--- config.mk ---
export PLATFORM = ihp-sg13g2
export DESIGN_NAME = alu_operand_ctrl_flat
export DESIGN_NICKNAME = d
export VERILOG_FILES = /design/src/rtl/alu_pkg.sv /design/src/rtl/alu_operand_ctrl_if.sv /design/src/rtl/alu_op_decode.sv /design/src/rtl/alu_operand_ctrl.sv /design/src/flat_wrapper.sv
export SDC_FILE = /design/constraint.sdc
export NUM_CORES = 1
export LEC_CHECK = 0
export BUFFER_PORTS_ARGS = -buffer_cell sg13g2_buf_2
export CORE_MARGIN = 25
export CORE_UTILIZATION = 49
export CTS_BUF_LIST = sg13g2_buf_8
export DETAILED_ROUTE_END_ITERATION = 8
export GPL_ROUTABILITY_DRIVEN = 0
export PLACE_DENSITY = 0.94
export SLEW_MARGIN = 20
export SYNTH_ARGS = -nofsm -noshare
export SYNTH_HDL_FRONTEND = slang
export SYNTH_SLANG_ARGS = --single-unit
--- constraint.sdc ---
create_clock -name clk -period 1.2 [get_ports clk]
set_input_delay 0.12 -clock clk [delete_from_list [all_inputs] [get_ports clk]]
set_output_delay 0.12 -clock clk [all_outputs]
set_load 0.02 [all_outputs]
--- src/rtl/alu_pkg.sv ---
// Shared ALU control encodings, MIPS opcode/func constants and immediate extension helpers.
// The ALU_OPERAND_VSHIFT_EN macro, consumed by alu_op_decode, enables sllv/srlv/srav.
package alu_pkg;

    typedef enum logic [3:0] {
        AluAdd     = 4'd0,
        AluSub     = 4'd1,
        AluAnd     = 4'd2,
        AluOr      = 4'd3,
        AluXor     = 4'd4,
        AluNor     = 4'd5,
        AluSlt     = 4'd6,
        AluSltu    = 4'd7,
        AluSll     = 4'd8,
        AluSrl     = 4'd9,
        AluSra     = 4'd10,
        AluInvalid = 4'd15
    } alu_op_e;

    // Operand-select code from the decoder to the top-level muxes
    typedef enum logic [2:0] {
        SelRegs,
        SelShamt,
        SelVshift,
        SelSext,
        SelZext,
        SelLui
    } opsel_e;

    localparam logic [5:0] OpRtype = 6'b000000;
    localparam logic [5:0] OpBeq   = 6'b000100;
    localparam logic [5:0] OpBne   = 6'b000101;
    localparam logic [5:0] OpAddi  = 6'b001000;
    localparam logic [5:0] OpAddiu = 6'b001001;
    localparam logic [5:0] OpSlti  = 6'b001010;
    localparam logic [5:0] OpSltiu = 6'b001011;
    localparam logic [5:0] OpAndi  = 6'b001100;
    localparam logic [5:0] OpOri   = 6'b001101;
    localparam logic [5:0] OpXori  = 6'b001110;
    localparam logic [5:0] OpLui   = 6'b001111;
    localparam logic [5:0] OpLw    = 6'b100011;
    localparam logic [5:0] OpSw    = 6'b101011;

    localparam logic [5:0] FnSll  = 6'b000000;
    localparam logic [5:0] FnSrl  = 6'b000010;
    localparam logic [5:0] FnSra  = 6'b000011;
    localparam logic [5:0] FnSllv = 6'b000100;
    localparam logic [5:0] FnSrlv = 6'b000110;
    localparam logic [5:0] FnSrav = 6'b000111;
    localparam logic [5:0] FnJr   = 6'b001000;
    localparam logic [5:0] FnAdd  = 6'b100000;
    localparam logic [5:0] FnAddu = 6'b100001;
    localparam logic [5:0] FnSub  = 6'b100010;
    localparam logic [5:0] FnSubu = 6'b100011;
    localparam logic [5:0] FnAnd  = 6'b100100;
    localparam logic [5:0] FnOr   = 6'b100101;
    localparam logic [5:0] FnXor  = 6'b100110;
    localparam logic [5:0] FnNor  = 6'b100111;
    localparam logic [5:0] FnSlt  = 6'b101010;
    localparam logic [5:0] FnSltu = 6'b101011;

    function automatic logic [31:0] sign_ext(input logic [15:0] imm);
        return {{16{imm[15]}}, imm};
    endfunction

    function automatic logic [31:0] zero_ext(input logic [15:0] imm);
        return {16'h0000, imm};
    endfunction

endpackage

--- src/rtl/alu_operand_ctrl_if.sv ---
// Instruction fields and register values in, ALU control and operands out.
interface alu_operand_ctrl_if;

    logic        [5:0]  opcode;
    logic        [5:0]  func;
    logic        [4:0]  shamt;
    logic        [15:0] imm;
    logic signed [31:0] reg_A;
    logic signed [31:0] reg_B;
    logic        [3:0]  alu_op;
    logic signed [31:0] selected_A;
    logic signed [31:0] selected_B;

    // master: register-read side driving the stage; slave: the operand stage itself
    modport master (
        output opcode, func, shamt, imm, reg_A, reg_B,
        input  alu_op, selected_A, selected_B
    );

    modport slave (
        input  opcode, func, shamt, imm, reg_A, reg_B,
        output alu_op, selected_A, selected_B
    );

endinterface

--- src/rtl/alu_op_decode.sv ---
// Combinational opcode/func decode to ALU operation and operand-select code.
// ALU_OPERAND_VSHIFT_EN enables sllv/srlv/srav; otherwise they decode as invalid.
module alu_op_decode
    import alu_pkg::*;
(
    input  logic [5:0] opcode,
    input  logic [5:0] func,
    output alu_op_e    alu_op,
    output opsel_e     sel
);

    always_comb begin
        alu_op = AluInvalid;
        sel    = SelRegs;
        if (opcode == OpRtype) begin
            case (func)
                FnAdd, FnAddu, FnJr: alu_op = AluAdd;
                FnSub, FnSubu:       alu_op = AluSub;
                FnAnd:               alu_op = AluAnd;
                FnOr:                alu_op = AluOr;
                FnXor:               alu_op = AluXor;
                FnNor:               alu_op = AluNor;
                FnSlt:               alu_op = AluSlt;
                FnSltu:              alu_op = AluSltu;
                FnSll: begin alu_op = AluSll; sel = SelShamt; end
                FnSrl: begin alu_op = AluSrl; sel = SelShamt; end
                FnSra: begin alu_op = AluSra; sel = SelShamt; end
`ifdef ALU_OPERAND_VSHIFT_EN
                FnSllv: begin alu_op = AluSll; sel = SelVshift; end
                FnSrlv: begin alu_op = AluSrl; sel = SelVshift; end
                FnSrav: begin alu_op = AluSra; sel = SelVshift; end
`endif
                default: alu_op = AluInvalid;
            endcase
        end else begin
            case (opcode)
                OpAddi, OpAddiu, OpLw, OpSw: begin alu_op = AluAdd;  sel = SelSext; end
                OpSlti:                      begin alu_op = AluSlt;  sel = SelSext; end
                OpSltiu:                     begin alu_op = AluSltu; sel = SelSext; end
                OpBeq, OpBne:                alu_op = AluSub;
                OpAndi:                      begin alu_op = AluAnd;  sel = SelZext; end
                OpOri:                       begin alu_op = AluOr;   sel = SelZext; end
                OpXori:                      begin alu_op = AluXor;  sel = SelZext; end
                OpLui:                       begin alu_op = AluSll;  sel = SelLui;  end
                default:                     alu_op = AluInvalid;
            endcase
        end
    end

endmodule

--- src/rtl/alu_operand_ctrl.sv ---
// Registered ALU control and operand-select stage; all outputs appear one cycle after sampling.
// Build with ALU_OPERAND_VSHIFT_EN to decode variable shifts (handled in alu_op_decode).
module alu_operand_ctrl
    import alu_pkg::*;
(
    input  logic              clk,
    input  logic              rst,
    alu_operand_ctrl_if.slave bus
);

    alu_op_e     dec_op;
    opsel_e      dec_sel;
    logic [31:0] a_d, b_d;
    logic [3:0]  alu_op_q;
    logic [31:0] a_q, b_q;

    alu_op_decode u_decode (
        .opcode (bus.opcode),
        .func   (bus.func),
        .alu_op (dec_op),
        .sel    (dec_sel)
    );

    always_comb begin
        a_d = bus.reg_A;
        b_d = bus.reg_B;
        case (dec_sel)
            SelShamt:  begin a_d = bus.reg_B; b_d = {27'd0, bus.shamt};      end
            SelVshift: begin a_d = bus.reg_B; b_d = {27'd0, bus.reg_A[4:0]}; end
            SelSext:   b_d = sign_ext(bus.imm);
            SelZext:   b_d = zero_ext(bus.imm);
            // lui shifts the zero-extended immediate left by a fixed 16
            SelLui:    begin a_d = zero_ext(bus.imm); b_d = 32'd16; end
            default:   ;
        endcase
    end

    always_ff @(posedge clk) begin
        if (rst) begin
            alu_op_q <= 4'hF;
            a_q      <= '0;
            b_q      <= '0;
        end else begin
            alu_op_q <= dec_op;
            a_q      <= a_d;
            b_q      <= b_d;
        end
    end

    assign bus.alu_op     = alu_op_q;
    assign bus.selected_A = a_q;
    assign bus.selected_B = b_q;

endmodule

--- src/flat_wrapper.sv ---
// flat-port wrapper written by rule: the top's interface ports become plain ports
module alu_operand_ctrl_flat import alu_pkg::*;
  (clk, rst, bus_opcode, bus_func, bus_shamt, bus_imm, bus_reg_A, bus_reg_B, bus_alu_op, bus_selected_A, bus_selected_B);
  alu_operand_ctrl_if bus_i ();
  input  logic clk;
  input  logic rst;
  input wire logic [$bits(bus_i.opcode)-1:0] bus_opcode;
  input wire logic [$bits(bus_i.func)-1:0] bus_func;
  input wire logic [$bits(bus_i.shamt)-1:0] bus_shamt;
  input wire logic [$bits(bus_i.imm)-1:0] bus_imm;
  input wire logic [$bits(bus_i.reg_A)-1:0] bus_reg_A;
  input wire logic [$bits(bus_i.reg_B)-1:0] bus_reg_B;
  output wire logic [$bits(bus_i.alu_op)-1:0] bus_alu_op;
  output wire logic [$bits(bus_i.selected_A)-1:0] bus_selected_A;
  output wire logic [$bits(bus_i.selected_B)-1:0] bus_selected_B;
  assign bus_i.opcode = bus_opcode;
  assign bus_i.func = bus_func;
  assign bus_i.shamt = bus_shamt;
  assign bus_i.imm = bus_imm;
  assign bus_i.reg_A = bus_reg_A;
  assign bus_i.reg_B = bus_reg_B;
  assign bus_alu_op = bus_i.alu_op;
  assign bus_selected_A = bus_i.selected_A;
  assign bus_selected_B = bus_i.selected_B;
  alu_operand_ctrl u_core (.clk(clk), .rst(rst), .bus(bus_i));
endmodule
### Yosys cells after proc, flatten, opt, wreduce, memory -nomap -nowiden

Cells that the tools add are included.

| word-level totals | value |
|---|---|
| bits in registers | 68 |
| latch bits | 0 |
| bits in writable memories | 0 |
| memory bits (read-only) | 0 |
| output and inout bits | 68 |
| word-level logic and storage cells | 51 |
| memories | 0 |

| cells by class | value |
|---|---|
| add/sub/neg operators | 0 |
| multiply operators | 0 |
| div/mod/pow operators | 0 |
| magnitude comparators | 0 |
| equal/unequal tests | 30 |
| shift operators | 0 |
| multiplexer cells | 8 |
| bitwise logic cells | 0 |
| reduce and logical (&&, ||, !) cells | 10 |

Operators with widths:

| kind | number |
|---|---|
| 32-bit case mux with 5 select lines | 1 |
| 6-bit == test, second input constant | 12 |
| 32-bit case mux with 2 select lines | 1 |
| 6-bit by 4-bit == test with 1-bit output, second input constant | 9 |
| 4-bit case mux with 11 select lines | 1 |
| 4-bit case mux with 8 select lines | 1 |
| 6-bit by 2-bit == test with 1-bit output, second input constant | 2 |
| 6-bit by 3-bit == test with 1-bit output, second input constant | 2 |
| 6-bit zero test | 2 |
| 3-bit case mux with 3 select lines | 1 |
| 3-bit OR reduction | 3 |
| 3-bit by 2-bit == test with 1-bit output, second input constant | 2 |
| 3-bit == test, second input constant | 2 |
| 2-bit OR reduction | 3 |
| 6-bit OR reduction | 1 |
| 4-bit two-way mux | 1 |
| 4-bit OR reduction | 1 |
| 3-bit by 1-bit == test with 1-bit output, second input constant | 1 |
| 3-bit two-way mux | 1 |
| 1-bit two-way mux | 1 |

### Depth between registers and ports, before layout

Gate-level depths: netlist of the first run.

| depth | value |
|---|---|
| depth after elaboration | 7 |
| gate-level depth with buffers | 8 |
| gate-level depth less buffers | 5 |

### Modules after synthesis

From an unflattened synthesis of the first run, not the netlist that was laid out.

| unflattened totals | value |
|---|---|
| cell total of the unflattened synthesis | 424 |
| area, all modules | 6,905.3 µm² |

By module, submodules not included:

| module | times used | cells an instance | area each (µm²) |
|---|---|---|---|
| alu_operand_ctrl | 1 | 364 | 6,285.1 |
| alu_op_decode | 1 | 60 | 620.3 |

### Worst setup path before layout of the first run

OpenSTA, ideal clock, no wires.

| path | value |
|---|---|
| kind | input to register |
| start | input port bus_func[3] |
| end | register u_core.a_q[2], in the netlist u_core.bus.selected_A[2] |
| library setup time | 0.126 ns |
| data arrival time | 0.956 ns |
| required time | 1.074 ns |
| slack | 0.118 ns |
| cell stages on the path | 6 |
| buffers on the path | 2 |
| cell sequence | or4_1 > nor4_2 > buf_2 > buf_2 > a22oi_1 > a21oi_1 |

| on the way | value |
|---|---|
| longest elaborated chain between the ends | 7 |
| elaborated cells on any way between the ends | 11 |

Ends and longest elaborated chain:

| element | RTL line | source |
|---|---|---|
| from (decl) | flat_wrapper.sv:8 | `input wire logic [$bits(bus_i.func)-1:0] bus_func;` |
| 6-bit by 2-bit == test with 1-bit output or 6-bit zero test (tied branches) | alu_op_decode.sv:16 | `case (func)` |
| 3-bit OR reduction (no source line) (*) | - |  |
| 1-bit two-way mux (*) | alu_op_decode.sv:16 |  |
| 3-bit two-way mux (*) | alu_op_decode.sv:15 | `if (opcode == OpRtype) begin` |
| 3-bit by 1-bit == test with 1-bit output or 3-bit by 2-bit == test with 1-bit output (tied branches) | alu_operand_ctrl.sv:27 | `case (dec_sel)` |
| 2-bit OR reduction (no source line) | - |  |
| 32-bit case mux with 2 select lines (*) | alu_operand_ctrl.sv:27 |  |
| to (signal assigned) | alu_operand_ctrl.sv:41 | `a_q <= '0;` |
| to (signal assigned) | alu_operand_ctrl.sv:45 | `a_q <= a_d;` |
| to (decl) | alu_operand_ctrl.sv:15 | `logic [31:0] a_q, b_q;` |

Every way passes the cells marked *; elsewhere a longest branch is shown, timed or not.
A chain may end at the register's enable or synchronous reset.

### Worst setup path after layout of the first run

| path | value |
|---|---|
| start | input port bus_opcode[2] |
| end | register u_core.a_q[26], in the netlist u_core.bus.selected_A[26] |

| on the way | value |
|---|---|
| longest elaborated chain between the ends | 7 |
| elaborated cells on any way between the ends | 20 |

Ends and longest elaborated chain:

| element | RTL line | source |
|---|---|---|
| from (decl) | flat_wrapper.sv:7 | `input wire logic [$bits(bus_i.opcode)-1:0] bus_opcode;` |
| 6-bit by 4-bit == test with 1-bit output or 6-bit == test (tied branches) | alu_op_decode.sv:36 | `case (opcode)` |
| 6-bit OR reduction (no source line) or 3-bit OR reduction (tied branches) | - |  |
| 3-bit case mux with 3 select lines | alu_op_decode.sv:36 |  |
| 3-bit two-way mux (*) | alu_op_decode.sv:15 |  |
| 3-bit by 1-bit == test with 1-bit output or 3-bit by 2-bit == test with 1-bit output (tied branches) | alu_operand_ctrl.sv:27 |  |
| 2-bit OR reduction (no source line) | - |  |
| 32-bit case mux with 2 select lines (*) | alu_operand_ctrl.sv:27 |  |

Marks and branches as above.

==> results of run 1 <==
-- registers in the layout (all words and copies together) (netlist names) --
register               count
u_core.bus.selected_A     32
u_core.bus.selected_B     32
u_core.bus.alu_op          4
-- per-layer routing --
| metal | GRT usage [%] | vias to the layer above | wire [µm] |
|---|---|---|---|
| Metal1 | - | 1714 | - |
| Metal2 | 26.4 | 1502 | 9670 |
| Metal3 | 12.0 | 140 | 6330 |
| Metal4 | 0.861 | 0 | 1020 |
| Metal5 | 0 | - | 0 |
-- path summary, 6_finish.rpt --
| path | endpoint | depth (start not counted) |
|---|---|---|
| max | u_core.bus.selected_A[26]$_SDFF_PP0_ | 9 |
| min | u_core.bus.selected_A[5]$_SDFF_PP0_ | 3 |
-- per-stage QoR --
step / area [µm²] / util [%] / hold WS (ns) / setup WS (ns)
floorplan: 6150 / - / 0.229 / 0.118
global placement: 8020 / 70.8 / 0.296 / -0.0286
detailed placement: 8020 / 70.8 / 0.299 / -0.0858
CTS: 8490 / 74.9 / 0.0567 / 0.153
global route: 8490 / 74.9 / 0.0549 / 0.0445
finish: 8490 / 74.9 / 0.0669 / 0.148
-- critical path, stage by stage --
cell and delay [ns]:
buf_2 0.06, buf_1 0.08, inv_1 0.06, nor4_2 0.25, buf_1 0.15, nor2_2 0.09
buf_1 0.16, a22oi_1 0.12, nor2_1 0.07
-- synthesized netlist by cell type --
library cell | count | area (µm²)
a21o_1 | 7 | 88.9
a21oi_1 | 54 | 490
a221oi_1 | 2 | 29.0
a22oi_1 | 39 | 423
and2_1 | 1 | 9.07
buf_1 | 14 | 102
buf_2 | 11 | 99.8
dfrbpq_1 | 68 | 3330
inv_1 | 7 | 38.1
mux2_1 | 1 | 18.1
nand2_1 | 52 | 377
nand2b_1 | 5 | 45.4
nand3_1 | 14 | 127
nand3b_1 | 3 | 38.1
nand4_1 | 1 | 10.9
nor2_1 | 18 | 131
nor2_2 | 1 | 10.9
nor2b_1 | 3 | 27.2
nor3_1 | 1 | 9.07
nor4_2 | 2 | 43.5
o21ai_1 | 9 | 81.6
or2_1 | 4 | 36.3
or3_1 | 1 | 12.7
or4_1 | 3 | 43.5
tiehi | 1 | 7.26
xnor2_1 | 1 | 14.5
xor2_1 | 1 | 14.5
-- layout make-up --
class | count | area share (%)
Clock buffer | 17 | 4.72
Clock inverter | 12 | 0.770
Inverter | 7 | 0.449
Multi-Input combinational cell | 223 | 24.5
Sequential cell | 68 | 39.2
Tie cell | 68 | 5.81
Timing Repair Buffer | 225 | 24.5
-- power breakdown --
part	switching [mW]	total, mW	internal (mW)
logic	0.332	0.579	0.247
registers	0.0200	3.21	3.19
clock network	0.651	1.71	1.06
total	1.00	5.50	4.50
-- logic make-up (layout without fill, tap and decap cells) --
kind of cell | count (synthesis) | count (layout)
other | 1 | 68
AND/OR/NAND/NOR | 109 | 109
buffers and inverters | 32 | 261
flip-flops | 68 | 68
XOR/XNOR | 2 | 2
multiplexers | 1 | 1
AO/OA/AOI/OAI | 111 | 111
==> impl_metrics.env, run 1 <==
export IMPL_gr_total_overflow=0
export IMPL_nNetsFinal=709
export IMPL_cts_sinks=68
export IMPL_rows=28
export IMPL_layout_drive_gt1_share_pct=32.6
export IMPL_path_class="in -> reg"
export IMPL_status="finished with violations"
export IMPL_drtAntennaViolNets=0
export IMPL_io_pins=167
export IMPL_holdBufCountCts=0
export IMPL_cts_buffers=17
export IMPL_grt_usage_pct=9.34
export IMPL_dr_pass1_iters=4
export IMPL_cp_start_kind="input pin"
export IMPL_die_h_um=157
export IMPL_viasPerCell=5.41
export IMPL_drv_slew=0
export IMPL_fmax_mhz=950
export IMPL_dieArea_um2=24800
export IMPL_cts_root_buf="buf_8"
export IMPL_tritoncts="built"
export IMPL_grt_pass1_wl_um=24600
export IMPL_coreArea_um2=11300
export IMPL_cts_resized=0
export IMPL_synth_compound_area_share_pct=19.7
export IMPL_dp_cells=591
export IMPL_final_cells=620
export IMPL_die_width_um=157
export IMPL_ys_seq_area_share_pct=58.9
export IMPL_ir_drop_mv=11.8
export IMPL_vias=3356
export IMPL_n_antenna_cell=0
export IMPL_min_path_type="in -> reg"
export IMPL_cp_required_ns=1.30
export IMPL_critPathCaptureType="register"
export IMPL_clk_pin_slew_ns=0.03
export IMPL_fin_crit_ns=1.05
export IMPL_finalHoldViolations=0
export IMPL_drc=0
export IMPL_area_growth_pct=49.9
export IMPL_max_clock_path_buffers=2
export IMPL_synthXorXnorAreaFrac_pct=0.513
export IMPL_mappedNetlistArea_um2=5660
export IMPL_arrival_ns=1.15
export IMPL_synth_comb_area_leader="compound AO/OA/AOI/OAI gates"
export IMPL_antenna_found_initial=0
export IMPL_cap_violations=0
export IMPL_syn_area_per_cell_um2=17.5
export IMPL_layout_commonest_cell="buf_2"
export IMPL_yosys_mux_area_fraction_pct=0.321
export IMPL_wirelength_um=17000
export IMPL_leakage_nw=235
export IMPL_io_buffers=166
export IMPL_relSlewSlack_pct=90.1
export IMPL_setup_violations_final=0
export IMPL_seqCellArea_um2=3330
export IMPL_finalSetupTns_ns=0
export IMPL_timing_final_crit_share_pct=87.7
export IMPL_synthSimpleGateAreaFrac_pct=16.3
export IMPL_grt_max_degree=17
export IMPL_tapCellCount=0
export IMPL_p_total_mw=5.50
export IMPL_drv_fanout=1
export IMPL_worstHoldStart="bus_reg_A[5]"
export IMPL_final_cell_mix="173 x buf_2, 68 x dfrbpq_1, 68 x tiehi"
export IMPL_grt_pass1_vias=3368
export IMPL_dp_hpwl_um=14300
export IMPL_wl_per_cell_um=27.5
export IMPL_ys_warnings_count=1
export IMPL_critPathLaunch="bus_opcode[2]"
export IMPL_violations="max-fanout violations"
export IMPL_crit_fanout=8
export IMPL_yosys_cell_types_count=27
export IMPL_multi_input_area_um2=2080
export IMPL_fillers=526
export IMPL_cts_htree_levels=4
export IMPL_postCtsSetupBuffers=0
export IMPL_tightestPinTransition_ns=0.247
export IMPL_drt_initial_drc_count=301
export IMPL_synth_seq_cells=68
export IMPL_p_per_area_nw_per_um2=648
export IMPL_rsz0062_at_grt="false"
export IMPL_synthCells=324
export IMPL_start_util_pct=50.0
No activity file was read; power rests on OpenSTA's default activity.
==> run 2: changes to the inputs <==
- ABC_AREA: unset -> 1
- BUFFER_PORTS_ARGS: -buffer_cell sg13g2_buf_2 -> unset
- CORE_UTILIZATION: 49 -> 60
- DONT_BUFFER_PORTS: unset -> 1
- PLACE_DENSITY: 0.94 -> 0.89
==> run 2 against run 1 <==
Effect of this change: the flow finishes with violations (negative hold slack, max-fanout violations); fmax down 9.4%; flip-flop and latch count unchanged; worst setup slack got worse by 0.11 ns; die area decreased by 9.0%; wire length shrank 4.3%; sequential share of layout area increased by 4.0 points; critical path depth increased by 2.
==> impl_metrics.env, run 2 <==
export IMPL_cts_buffers=17
export IMPL_rsz0062_at_grt="false"
export IMPL_leakage_nw=189
export IMPL_layout_drive_gt1_share_pct=22.5
export IMPL_crit_slowest_cell="dlygate4sd3_1"
export IMPL_dp_cells=411
export IMPL_grt_pass1_wl_um=22400
export IMPL_ys_top_cells_by_area="dfrbpq_1 55%, a21oi_2 7.2%, nand2_2 6.9%"
export IMPL_rows=26
export IMPL_drt_initial_drc_count=201
export IMPL_p_per_area_nw_per_um2=698
export IMPL_arrival_ns=1.27
export IMPL_nNetsFinal=582
export IMPL_critPathCaptureType="register"
export IMPL_ys_seq_area_share_pct=55.3
export IMPL_ir_drop_mv=6.67
export IMPL_area_growth_pct=27.9
export IMPL_antenna_found_initial=0
export IMPL_clk_pin_slew_ns=0.03
export IMPL_io_buffers=0
export IMPL_fin_ws_ns=0.0386
export IMPL_cap_violations=0
export IMPL_dr_pass1_iters=5
export IMPL_timing_final_crit_share_pct=96.8
export IMPL_finalSetupTns_ns=0
export IMPL_fillers=387
export IMPL_status="finished with violations"
export IMPL_die_width_um=150
export IMPL_synth_commonest_cells="68 x dfrbpq_1, 50 x nand2_1, 38 x nand2_2"
export IMPL_finalHoldViolations=1
export IMPL_seqCellArea_um2=3330
export IMPL_max_clock_path_buffers=2
export IMPL_vias=2939
export IMPL_cts_sinks=68
export IMPL_whs_ns=-0.00141
export IMPL_min_path_type="in -> reg"
export IMPL_wirelength_um=16300
export IMPL_relSlewSlack_pct=89.7
export IMPL_mappedNetlistArea_um2=6030
export IMPL_die_h_um=150
export IMPL_n_antenna_cell=0
export IMPL_synth_seq_cells=68
export IMPL_grt_pass1_vias=2783
export IMPL_path_buf_inv=5
export IMPL_drv_slew=0
export IMPL_critPathMaxStageDelay_ns=0.37
export IMPL_coreArea_um2=9770
export IMPL_cp_required_ns=1.31
export IMPL_synth_top_flop_cell="dfrbpq_1"
export IMPL_yosysMostFrequentCell="dfrbpq_1"
export IMPL_grt_usage_pct=9.62
export IMPL_wl_per_cell_um=33.1
export IMPL_crit_fanout=7
export IMPL_viasPerCell=5.96
export IMPL_syn_area_per_cell_um2=17.6
export IMPL_ys_warnings_count=1
export IMPL_fmax_mhz=861
export IMPL_dp_hpwl_um=11700
export IMPL_dieArea_um2=22600
export IMPL_yosys_area_top_type="dfrbpq_1"
export IMPL_tightestPinTransition_ns=0.258
export IMPL_tritoncts="built"
export IMPL_cts_root_buf="buf_8"
export IMPL_multi_input_area_um2=2340
export IMPL_drv_fanout=1
export IMPL_violations="negative hold slack, max-fanout violations"
export IMPL_tapCellCount=0
export IMPL_drc=0
export IMPL_critical_path_top_delay_family="buffers and inverters"
export IMPL_synth_top_area_share_pct=55.3
export IMPL_final_cell_mix="68 x dfrbpq_1, 68 x tiehi, 50 x nand2_1"
export IMPL_grt_max_degree=41
export IMPL_gr_total_overflow=0
export IMPL_dpl_worst_slack_ns=0.0707
export IMPL_crit_chain="nand2_1, inv_2, nand3_1, buf_1, nand2_2, nor2_2, buf_8, buf_8, nand2_2, a21oi_2, dlygate4sd3_1"
export IMPL_drtAntennaViolNets=0
export IMPL_io_pins=167
export IMPL_cts_htree_levels=4
export IMPL_path_class="in -> reg"
export IMPL_cp_start_kind="input pin"
export IMPL_synthCells=343
export IMPL_final_cells=493
export IMPL_fin_crit_ns=1.16
export IMPL_setup_violations_final=0
export IMPL_start_util_pct=61.7
export IMPL_yosys_cell_types_count=26
[run 2: area by class of cell]
type / count / area share [%]
flip-flops and latches: 68 / 43.2
multi-input cells: 235 / 30.4
repair buffers: 74 / 12.3
tie cells: 68 / 6.40
clock buffers: 17 / 5.20
inverters: 19 / 1.67
clock inverters: 12 / 0.847
[run 2: cells by family (layout without fill, tap and decap cells)]
kind of cell,after synthesis,in the layout,synth area share [%]
AOI/OAI and AO/OA,88,88,17.0
and+or+nand+nor,146,146,21.6
xor gates and xnor gates,1,1,0.241
DFF,68,68,55.3
buffers and inverters,39,122,5.81
other,1,68,0.120
[run 2: routing by layer]
layer	GRT usage, %	share of wire [%]	wire [µm]
Metal5	0	0	0
Metal4	0.313	4.8	784
Metal3	13.1	39	6350
Metal2	26.7	56	9160
[run 2: where the power goes]
part           internal (mW)  switching (mW)
Clock                   1.06           0.642
Sequential              3.20           0.125
Combinational          0.178           0.182
Total                   4.43           0.948
[run 2: final timing paths]
| path | cells after the start | startpoint | end | slack (ns) |
|---|---|---|---|---|
| worst max-delay path | 11 | bus_opcode[3] | u_core.bus.selected_B[29]$_SDFF_PP0_ | 0.04 |
| worst min-delay path | 2 | bus_reg_B[18] | u_core.bus.selected_B[18]$_SDFF_PP0_ | -0.001 |
[run 2: metrics by stage]
| stage | util, % | power [mW] | instance area, µm² |
|---|---|---|---|
| 2_1_floorplan | - | 3.53 | 6520 |
| 3_3_place_gp | 66.2 | 3.55 | 6470 |
| 3_5_place_dp | 66.2 | 3.56 | 6470 |
| 4_1_cts | 76.7 | 5.36 | 7490 |
| 5_1_grt | 79.0 | 5.55 | 7710 |
| 6_report | 79.0 | 5.38 | 7710 |
[run 2: repair_timing]
action | CTS | global route
hold buffers | 34 | 1
hold endpoints to repair | 59 | 1
resized for setup | 0 | 13
setup buffers | 0 | 13
endpoints found under the setup margin | 0 | 17
